`src/rtl/barker_frame_gen.sv`:
```
// rtl/barker_frame_gen.sv - Barker-11 preamble + payload frame serialiser, 1-bit stream out
module barker_frame_gen #(
    parameter logic [10:0] BARKER_SEQ    = 11'b11100010010,
    parameter int          PAYLOAD_BYTES = 4,
    parameter int          GAP_CYCLES    = 2
) (
    input  logic        clk25,
    input  logic        i_rst_n,
    input  logic        i_en,
    input  logic [7:0]  s_tdata,
    input  logic        s_tvalid,
    output logic        s_tready,
    output logic        m_tdata,
    output logic        m_tvalid,
    output logic        m_tlast,
    output logic        m_tuser,
    input  logic        m_tready,
    output logic        o_busy,
    output logic        o_underrun,
    output logic [15:0] o_frame_cnt
);
    typedef enum logic [1:0] {IDLE, PRE, PAY, GAP} state_t;

    localparam bit         NO_PAYLOAD = (PAYLOAD_BYTES == 0);
    localparam logic [7:0] LAST_BYTE  = NO_PAYLOAD ? 8'd0 : 8'(PAYLOAD_BYTES - 1);
    localparam logic [7:0] LAST_GAP   = (GAP_CYCLES == 0) ? 8'd0 : 8'(GAP_CYCLES - 1);

    state_t     state, nxt_state;
    logic [3:0] bit_idx, nxt_bit_idx;
    logic [7:0] byte_idx, nxt_byte_idx;
    logic [7:0] gap_cnt, nxt_gap_cnt;
    logic [7:0] hold, shreg, nxt_shreg;
    logic       hold_full;
    logic       nxt_tdata, nxt_tvalid, nxt_tlast, nxt_tuser;
    logic       need_byte, frame_done, restart, move, starve;
    logic       start, accept, xfer;

    assign start  = i_en & (hold_full | NO_PAYLOAD);
    assign accept = s_tvalid & s_tready;
    assign xfer   = m_tvalid & m_tready;

    always_ff @(posedge clk25) begin
        if (!i_rst_n) begin
            state <= IDLE;
        end else begin
            state <= nxt_state;
        end
    end

    always_comb begin
        nxt_state    = state;
        nxt_bit_idx  = bit_idx;
        nxt_byte_idx = byte_idx;
        nxt_gap_cnt  = gap_cnt;
        nxt_shreg    = shreg;
        nxt_tdata    = m_tdata;
        nxt_tvalid   = m_tvalid;
        nxt_tlast    = m_tlast;
        nxt_tuser    = m_tuser;
        need_byte    = 1'b0;
        frame_done   = 1'b0;
        restart      = 1'b0;
        move         = 1'b0;
        starve       = 1'b0;

        unique case (state)
            IDLE: restart = 1'b1;
            PRE: begin
                if (xfer) begin
                    if (bit_idx != 4'd0) begin
                        nxt_bit_idx = bit_idx - 4'd1;
                        nxt_tdata   = BARKER_SEQ[nxt_bit_idx];
                        nxt_tlast   = NO_PAYLOAD && (bit_idx == 4'd1);
                    end else if (NO_PAYLOAD) begin
                        frame_done = 1'b1;
                    end else begin
                        nxt_byte_idx = 8'd0;
                        need_byte    = 1'b1;
                    end
                end
            end
            PAY: begin
                // m_tvalid low in PAY only while starved for the next byte
                if (!m_tvalid) begin
                    need_byte = 1'b1;
                end else if (xfer) begin
                    if (bit_idx != 4'd0) begin
                        nxt_bit_idx = bit_idx - 4'd1;
                        nxt_tdata   = shreg[nxt_bit_idx[2:0]];
                        nxt_tlast   = (byte_idx == LAST_BYTE) && (bit_idx == 4'd1);
                    end else if (byte_idx == LAST_BYTE) begin
                        frame_done = 1'b1;
                    end else begin
                        nxt_byte_idx = byte_idx + 8'd1;
                        need_byte    = 1'b1;
                    end
                end
            end
            GAP: begin
                if (gap_cnt == LAST_GAP) begin
                    restart = 1'b1;
                end else begin
                    nxt_gap_cnt = gap_cnt + 8'd1;
                end
            end
        endcase

        if (need_byte) begin
            nxt_state = PAY;
            nxt_tlast = 1'b0;
            nxt_tuser = 1'b0;
            if (hold_full) begin
                move        = 1'b1;
                nxt_shreg   = hold;
                nxt_bit_idx = 4'd7;
                nxt_tdata   = hold[7];
                nxt_tvalid  = 1'b1;
            end else begin
                starve     = 1'b1;
                nxt_tdata  = 1'b0;
                nxt_tvalid = 1'b0;
            end
        end

        if (frame_done) begin
            if (GAP_CYCLES != 0) begin
                nxt_state   = GAP;
                nxt_gap_cnt = 8'd0;
                nxt_tdata   = 1'b0;
                nxt_tvalid  = 1'b0;
                nxt_tlast   = 1'b0;
                nxt_tuser   = 1'b0;
            end else begin
                restart = 1'b1;
            end
        end

        if (restart) begin
            if (start) begin
                nxt_state   = PRE;
                nxt_bit_idx = 4'd10;
                nxt_tdata   = BARKER_SEQ[10];
                nxt_tvalid  = 1'b1;
                nxt_tlast   = 1'b0;
                nxt_tuser   = 1'b1;
            end else begin
                nxt_state  = IDLE;
                nxt_tdata  = 1'b0;
                nxt_tvalid = 1'b0;
                nxt_tlast  = 1'b0;
                nxt_tuser  = 1'b0;
            end
        end
    end

    always_ff @(posedge clk25) begin
        if (!i_rst_n) begin
            bit_idx     <= 4'd0;
            byte_idx    <= 8'd0;
            gap_cnt     <= 8'd0;
            shreg       <= 8'd0;
            hold        <= 8'd0;
            hold_full   <= 1'b0;
            m_tdata     <= 1'b0;
            m_tvalid    <= 1'b0;
            m_tlast     <= 1'b0;
            m_tuser     <= 1'b0;
            o_underrun  <= 1'b0;
            o_frame_cnt <= 16'd0;
        end else begin
            bit_idx  <= nxt_bit_idx;
            byte_idx <= nxt_byte_idx;
            gap_cnt  <= nxt_gap_cnt;
            shreg    <= nxt_shreg;
            m_tdata  <= nxt_tdata;
            m_tvalid <= nxt_tvalid;
            m_tlast  <= nxt_tlast;
            m_tuser  <= nxt_tuser;
            // a same-cycle accept wins over the move so the fresh byte stays held
            if (move) begin
                hold_full <= 1'b0;
            end
            if (accept) begin
                hold      <= s_tdata;
                hold_full <= 1'b1;
            end
            if (starve) begin
                o_underrun <= 1'b1;
            end
            if (frame_done) begin
                o_frame_cnt <= o_frame_cnt + 16'd1;
            end
        end
    end

    always_comb begin
        o_busy   = (state != IDLE);
        s_tready = i_rst_n & ~hold_full;
    end
endmodule
```
`config.mk`:
```
export PLATFORM = asap7
export DESIGN_NAME = barker_frame_gen
export DESIGN_NICKNAME = d
export VERILOG_FILES = /design/src/rtl/barker_frame_gen.sv
export SDC_FILE = /design/constraint.sdc
export NUM_CORES = 1
export LEC_CHECK = 0
export BUFFER_PORTS_ARGS = -buffer_cell BUFx4_ASAP7_75t_R
export CAP_MARGIN = 20
export CORE_MARGIN = 0.75
export CORE_UTILIZATION = 30
export CORNER = TC
export CTS_CLUSTER_DIAMETER = 20
export CTS_CLUSTER_SIZE = 24
export DETAILED_ROUTE_END_ITERATION = 10
export PLACE_DENSITY = 0.46
export SYNTH_ARGS = -nofsm -noshare
export SYNTH_HDL_FRONTEND = slang
export SYNTH_SLANG_ARGS = --single-unit
```
`constraint.sdc`:
```
# times in ps, capacitances in fF
create_clock -name clk25 -period 940 [get_ports clk25]
set_clock_uncertainty 10 [all_clocks]
set_input_delay 188 -clock clk25 [delete_from_list [all_inputs] [get_ports clk25]]
set_output_delay 188 -clock clk25 [all_outputs]
set_load 0.5 [all_outputs]
```
; ---- Word level (Yosys, flattened, before mapping)
; Memories as Yosys holds them, arrays and structs flattened.
; Index checks and enable logic that the tools add are counted.
[classes]
add_sub_neg = 4
magnitude_cmp = 2
eq_ne = 19
muxes = 65
n_bitwise = 7
n_reduce_logical = 15
[op_table]
columns = cell, count
row1 = 2-to-1 mux 8 bit, 6
row2 = 2-to-1 mux 1 bit, 42
row3 = 2-to-1 mux 4 bit, 7
row4 = "!= test 5 bit, second input constant", 5
row5 = "adder 16 x 1 -> 16 bit, second input constant", 1
row6 = "adder 8 x 1 -> 8 bit, second input constant", 2
row7 = "!= test 2 bit, second input constant", 8
row8 = one-hot mux 8 bit (2 select lines), 1
row9 = AND reduction 6 bit, 2
row10 = "== test 8 x 1 -> 1 bit, second input constant", 1
row11 = "== test 8 x 2 -> 1 bit, second input constant", 1
row12 = one-hot mux 1 bit (2 select lines), 4
row13 = one-hot mux 4 bit (2 select lines), 1
row14 = AND reduction 7 bit, 1
row15 = 2-to-1 mux 2 bit, 3
row16 = nonzero test 2 bit, 3
row17 = "< comparator 4 x 5 -> 1 bit, second input constant", 1
row18 = nonzero test 5 bit, 1
row19 = bitwise AND 1 bit, 4
row20 = "== test 2 bit, second input constant", 2
row21 = "== test 4 x 1 -> 1 bit, second input constant", 1
row22 = "< comparator 3 x 4 -> 1 bit, second input constant", 1
row23 = AND reduction 2 bit, 2
row24 = nonzero test 4 bit, 1
row25 = other kinds (9), 11
[totals]
reg_bits = 60
romBits = 16
input_bits = 13
output_inout_bits = 23
elab_cells = 126
mem_count = 1
[memory_table]
columns = name, words, word_bits, read_ports, rd_ports_with_merged_regs, write_ports, line
row1 = (name not given), 16, 1, 1, 0, 0, 72  ; nxt_tdata = BARKER_SEQ[nxt_bit_idx];

; ---- Longest topological paths before layout
; Gate-level depths: netlist of the first run.
[depth]
depth_word = 10
depth_mapped = 8
ltp_nobuf = 6

; ---- Worst setup path after synthesis of the first run
; No wires, ideal clock.
[synth_timing]
path_kind = input -> output
startpoint = input port i_rst_n
endpoint = output port s_tready
arrival_ps = 204.6
required_ps = 742.0
path_slack_ps = 537.4
cell_stages = 1
n_path_buf = 0
cell_sequence = AND2x2
[synth_via]
elab_chain_cells = 1
[synth_rtl]
columns = item, line
row1 = "start, declared", 8  ; input logic i_rst_n,
row2 = bitwise AND 1 bit, 198  ; s_tready = i_rst_n & ~hold_full;
row3 = "end, declared", 12  ; output logic s_tready,
; No other way between the ends.

; ---- Final worst setup path of the first run
; Same ends and word-level chain as after synthesis.

==> results.toml, run 1 <==
[die]
rows = 43
die_w_um = 13.3
die_h_um = 13.3
die-area_sq_um = 178
num_io_pins = 36
initial_utilization_pct = 30.7
coreArea_sq_um = 137

[setup_path]
path_common_cell = "BUFx4"
slowest_stage = "BUFx4"
max_stage_delay_ps = 47
path_buf_inv = 2
start_kind = "input port"
crit_required_ps = 742
r2r_slack_ps = 527
crit_chain = "BUFx4, AND2x2, BUFx4"
critPathArrivalTime_ps = 304
path_max_fanout = 49
cp_top_family = "buffers and inverters"
crit_path_end_kind = "output pin"
setup.worst_path.class = "input port to output pin"

[clock_network]
cts_num_sinks = 60
cts_resized = 0
cts_tree = "done"
clock_path_buffers = 2
htree_levels = 3
cts_setup_buffers = 0
clk_pin_slew_ps = 21
cts-root-buf = "BUFx4"
holdBufCountCts = 0
numCtsBuffers = 9
clock_latency_ps = 62

[global_routing]
grt_usage_pct = 5.58
grt_pass1_vias = 2756
grt-ovfl-total = 0
grt_pass1_wl_um = 1270
grt_max_degree = 50

[synth]
syn_area_per_cell_sq_um = 0.128
syn_nets = 342
synth.most_common_cell = "DFFHQNx1"
ys_async_sr_fraction_pct = 0
synth_seq_cells = 60
syn_inst = 329
yosys_warnings = 1
synth_common_cells = "DFFHQNx1, INVx1, NAND2x1, AND3x1"
synth_area_leaders = "DFFHQNx1, NAND2x1, OA211x2"
synthFlopType = "DFFHQNx1"
yosys.area.top_type = "DFFHQNx1"
yosysUniqueCellTypes = 28
synth_top_area_share_pct = 41.6
synth_area_sq_um = 42.1
ys_seq_area_share_pct = 41.6

[sta]
finalMaxSlewViolations = 0
setup_viol = 0
tightest_slew_ps = 167
final_hold_viol_count = 0
period_minus_slack_ps = 502
rsz0062_at_grt = "false"
relSlewSlack_pct = 47.7
min_period_over_period_pct = 53.4
timing.fmax_mhz = 1990
tns_ps = 0

[min_path]
holdCritPathClass = "register to register"

[detailed_routing]
drt_iter0_markers = 72
drcViolationCount = 0
via_count = 2859
viasPerCell = 6.34
ant_nets = 0
wl_per_cell_um = 1.69
dr.pass1.iters = 2
wl_um = 760

[power]
power.density_mw_per_mm2 = 3650
cellLeakagePower_nw = 49.9
irDropWorstVdd_uv = 1200

[layout]
fin_area_sq_um = 49.9
antennaDiodeCount = 0
final_nets = 373
area.growth.synth_to_final_pct = 18.6
drive_above_1_share_pct = 34.5

[place]
place_hpwl_um = 540
io_buffers = 35
placed_area_sq_um = 47.0
place_congestion = 0.519

[run]
drv_cap = 0

[status]
status = "complete, no violations"
==> path summary, 6_finish.rpt <==
path,from,endpoint,cells after the start
worst max register to register,state[1]$_SDFFE_PN0P_,bit_idx[2]$_SDFF_PN0_,6
worst min-delay path,o_frame_cnt[15]$_SDFFE_PN0P_,o_frame_cnt[15]$_SDFFE_PN0P_,2
worst max-delay path,i_rst_n,s_tready,3
worst min register to register,o_frame_cnt[15]$_SDFFE_PN0P_,o_frame_cnt[15]$_SDFFE_PN0P_,2
==> per-stage QoR <==
step | utilization, % | cells | hold WS (ps) | power, W | setup WS (ps)
2_1_floorplan | - | 329 | 52.9 | 0.0000903 | 537
3_3_place_gp | 34.2 | 435 | 56.4 | 0.0000930 | 437
3_5_place_dp | 34.2 | 435 | 55.9 | 0.0000930 | 436
4_1_cts | 36.4 | 451 | 57.3 | 0.000184 | 436
5_1_grt | 36.4 | 451 | 59.9 | 0.000187 | 430
6_report | 36.4 | 451 | 56.6 | 0.000182 | 438
==> logic make-up after synthesis <==
family                    synth area share (%)
xor gates and xnor gates                  4.61
buffers and inverters                     7.13
AOI/OAI and AO/OA                         16.5
and+or+nand+nor                           30.2
DFF                                       41.6
==> state kept, by name, summed over array words and instances (netlist names) <==
register / count
o_frame_cnt: 16
byte_idx: 8
gap_cnt: 8
hold: 8
shreg: 8
bit_idx: 4
state: 2
hold_full: 1
m_tdata: 1
m_tlast: 1
m_tuser: 1
m_tvalid: 1
o_underrun: 1
==> power by group <==
group	leakage (nW)	internal (W)	switching, W	total [W]
clock	4.22	0.0000625	0.0000303	0.0000927
sequential	13.2	0.0000770	0.00000181	0.0000788
combinational	32.5	0.00000586	0.00000498	0.0000109
total	49.9	0.000145	0.0000371	0.000182
==> layout make-up <==
cell class / count / area [sq um]
inverter: 42 / 1.84
clock buffer: 15 / 2.84
sequential: 60 / 17.5
clock inverter: 1 / 0.0729
fill: 691 / 87.4
timing repair buffer: 35 / 3.57
multi-input combinational: 212 / 21.6
tap: 86 / 2.51
==> routing by layer <==
layer | part of all wire [%] | wire length, um | global-route usage [%]
M5 | 3.4 | 26 | 2.10
M3 | 47 | 354 | 10.2
M2 | 45 | 340 | 13.0
M7 | 0 | 0 | 0
M6 | 0 | 0 | 0
M4 | 5.0 | 38 | 2.09
==> worst reg2reg max path: cells and delay by family, from the launching register on <==
family / cells / stage delay (ps)
AND/OR/NAND/NOR: 5 / 273
flip-flops: 1 / 87
buffers and inverters: 1 / 32
==> layout by cell type, fill, tap and decap left out <==
master / Yosys / routed
BUFx4: 0 / 44
OA211x2: 23 / 23
OR4x1: 8 / 8
OR4x2: 1 / 1
AND2x2: 23 / 23
BUFx10: 0 / 3
AND5x1: 1 / 1
AO221x1: 1 / 1
AOI211x1: 3 / 3
NAND2x1: 34 / 34
AND4x1: 4 / 4
OA21x2: 5 / 5
AND3x2: 3 / 3
INVx1: 42 / 42
BUFx24: 0 / 3
NOR2x1: 6 / 6
XNOR2x1: 1 / 1
AND3x1: 28 / 28
DFFHQNx1: 60 / 60
XOR2x2: 7 / 7
OR3x1: 16 / 16
OR2x2: 8 / 8
INVx3: 0 / 1
XNOR2x2: 4 / 4
OR3x2: 1 / 1
OR5x1: 4 / 4
AO21x1: 10 / 10
AO32x1: 4 / 4
NAND3x1: 2 / 2
OAI21x1: 15 / 15
Power figures use the tool's default switching activity.
==> run 2, diff against run 1 <==
--- a/config.mk
+++ b/config.mk
@@ -13,7 +13,7 @@
 export CTS_CLUSTER_DIAMETER = 20
 export CTS_CLUSTER_SIZE = 24
 export DETAILED_ROUTE_END_ITERATION = 10
-export PLACE_DENSITY = 0.46
+export PLACE_DENSITY = 0.48
 export SYNTH_ARGS = -nofsm -noshare
 export SYNTH_HDL_FRONTEND = slang
 export SYNTH_SLANG_ARGS = --single-unit
==> constraint.sdc (replaced) <==
# times in ps, capacitances in fF
create_clock -name clk25 -period 420 [get_ports clk25]
set_clock_uncertainty 10 [all_clocks]
set_input_delay 84 -clock clk25 [delete_from_list [all_inputs] [get_ports clk25]]
set_output_delay 84 -clock clk25 [all_outputs]
set_load 0.5 [all_outputs]
==> results.toml, run 2 (synthesis gave the netlist of run 1 again) <==
[power]
irDropWorstVdd_uv = 2010
swShare_pct = 22.3
intPower_w = 0.000274
clockPowerShare_pct = 42.8
switchingPower_w = 0.0000786
power_frac_comb_pct = 7.3
power.density_mw_per_mm2 = 7080
seqPwrFrac_pct = 49.9
cellLeakagePower_nw = 49.9

[setup_path]
critPathArrivalTime_ps = 392
start_kind = "register"
path_max_fanout = 6
crit_required_ps = 460
setup.worst_path.class = "register to register"
crit_path_end_kind = "register"

[clock_network]
clk_pin_slew_ps = 21
cts_num_sinks = 60
cts_resized = 0
htree_levels = 3
cts-root-buf = "BUFx4"
clock_latency_ps = 63
clock_path_buffers = 2
numCtsBuffers = 9
cts_setup_buffers = 0
holdBufCountCts = 0
cts_tree = "done"

[detailed_routing]
wl_um = 764
drt_iter0_markers = 50
drcViolationCount = 0
m2Wirelength_um = 333
wl_per_cell_um = 1.66
via_count = 2876
ant_nets = 0
wl_m4_um = 47
dr.pass1.iters = 3
viasPerCell = 6.27
wl_m3_um = 361

[sta]
whs_ps = 48.8
tns_ps = 0
final_hold_viol_count = 0
relSlewSlack_pct = 53.3
tightest_slew_ps = 150
setup_viol = 0
period_minus_slack_ps = 352
rsz0062_at_grt = "false"
min_period_over_period_pct = 83.8
timing.fmax_mhz = 2840
finalMaxSlewViolations = 0

[status]
status = "complete, no violations"

[global_routing]
grt_max_degree = 50
grt_usage_pct = 5.71
grt_pass1_vias = 2729
grt_pass1_wl_um = 1280
grt-ovfl-total = 0

[layout]
final_common_cell = "DFFHQNx1"
top_register = "o_frame_cnt"
fill_cells = 690
final_cells = 459
final_cell_mix = "DFFHQNx1, BUFx4, INVx1"
area.growth.synth_to_final_pct = 18.2
antennaDiodeCount = 0
fin_area_sq_um = 49.8
final_nets = 381
largest_reg_flops = 16
drive_above_1_share_pct = 35.9
final_util_pct = 36.2

[die]
rows = 43
num_io_pins = 36
die-area_sq_um = 178
coreArea_sq_um = 137
die_w_um = 13.3
initial_utilization_pct = 30.7
die_h_um = 13.3

[place]
place_congestion = 0.526
io_buffers = 35
placed_area_sq_um = 47.7
place_hpwl_um = 548
dp_cells = 443

[run]
drv_cap = 0

[min_path]
holdCritPathClass = "input port to register"
-- run 2: cell count changes in the layout (fill, tap and decap cells not counted), sizes merged --
cell	before	now
BUF	50	58
-- run 2: final timing paths --
kind	from	end	slack [ps]	depth (start not counted)
worst max-delay path	o_frame_cnt[1]$_SDFFE_PN0P_	o_frame_cnt[14]$_SDFFE_PN0P_	68	6
worst min-delay path	s_tdata[5]	hold[5]$_SDFFE_PN0P_	49	2
worst max register to register	o_frame_cnt[1]$_SDFFE_PN0P_	o_frame_cnt[14]$_SDFFE_PN0P_	68	6
worst min register to register	o_underrun$_SDFFE_PN0P_	o_underrun$_SDFFE_PN0P_	56	2
-- run 2: critical path: stages (launching register included) --
cell and delay [ps]:
DFFHQNx1 70, OR4x1 50, OR5x1 54, OR4x2 59, OR3x2 51, OAI21x1 16, AND3x2 29
-- run 2: per-stage QoR --
stage	total power, W	setup WS [ps]
4_1_cts	0.000355	69.8
5_1_grt	0.000362	59.0
2_1_floorplan	0.000202	82.0
6_report	0.000352	68.2
3_5_place_dp	0.000208	67.6
3_3_place_gp	0.000209	72.5
-- run 2: per-layer routing --
| layer | part of all wire (%) | GRT usage [%] | up-vias |
|---|---|---|---|
| M1 | - | - | 1197 |
| M2 | 44 | 13.0 | 1541 |
| M3 | 47 | 10.3 | 110 |
| M4 | 6.2 | 2.83 | 28 |
| M5 | 2.7 | 2.01 | 0 |
| M6 | 0 | 0 | 0 |
| M7 | 0 | 0 | - |
-- run 2: area by class of cell --
type	count	area, sq um	share of cell area [%]
clock buffers	15	1.97	3.96
flip-flops and latches	60	17.5	35.2
inverters	42	1.84	3.69
multi-input cells	212	21.6	43.4
clock inverters	1	0.0729	0.146
repair buffers	43	4.27	8.58
well taps	86	2.51	5.04
-- run 2: power groups by stage --
stage	Combinational [W]	Clock (W)	Sequential [W]
2_1_floorplan	0.0000203	0	0.000182
3_3_place_gp	0.0000259	0	0.000183
3_5_place_dp	0.0000258	0	0.000183
4_1_cts	0.0000260	0.000154	0.000176
5_1_grt	0.0000273	0.000159	0.000176
6_report	0.0000257	0.000151	0.000176
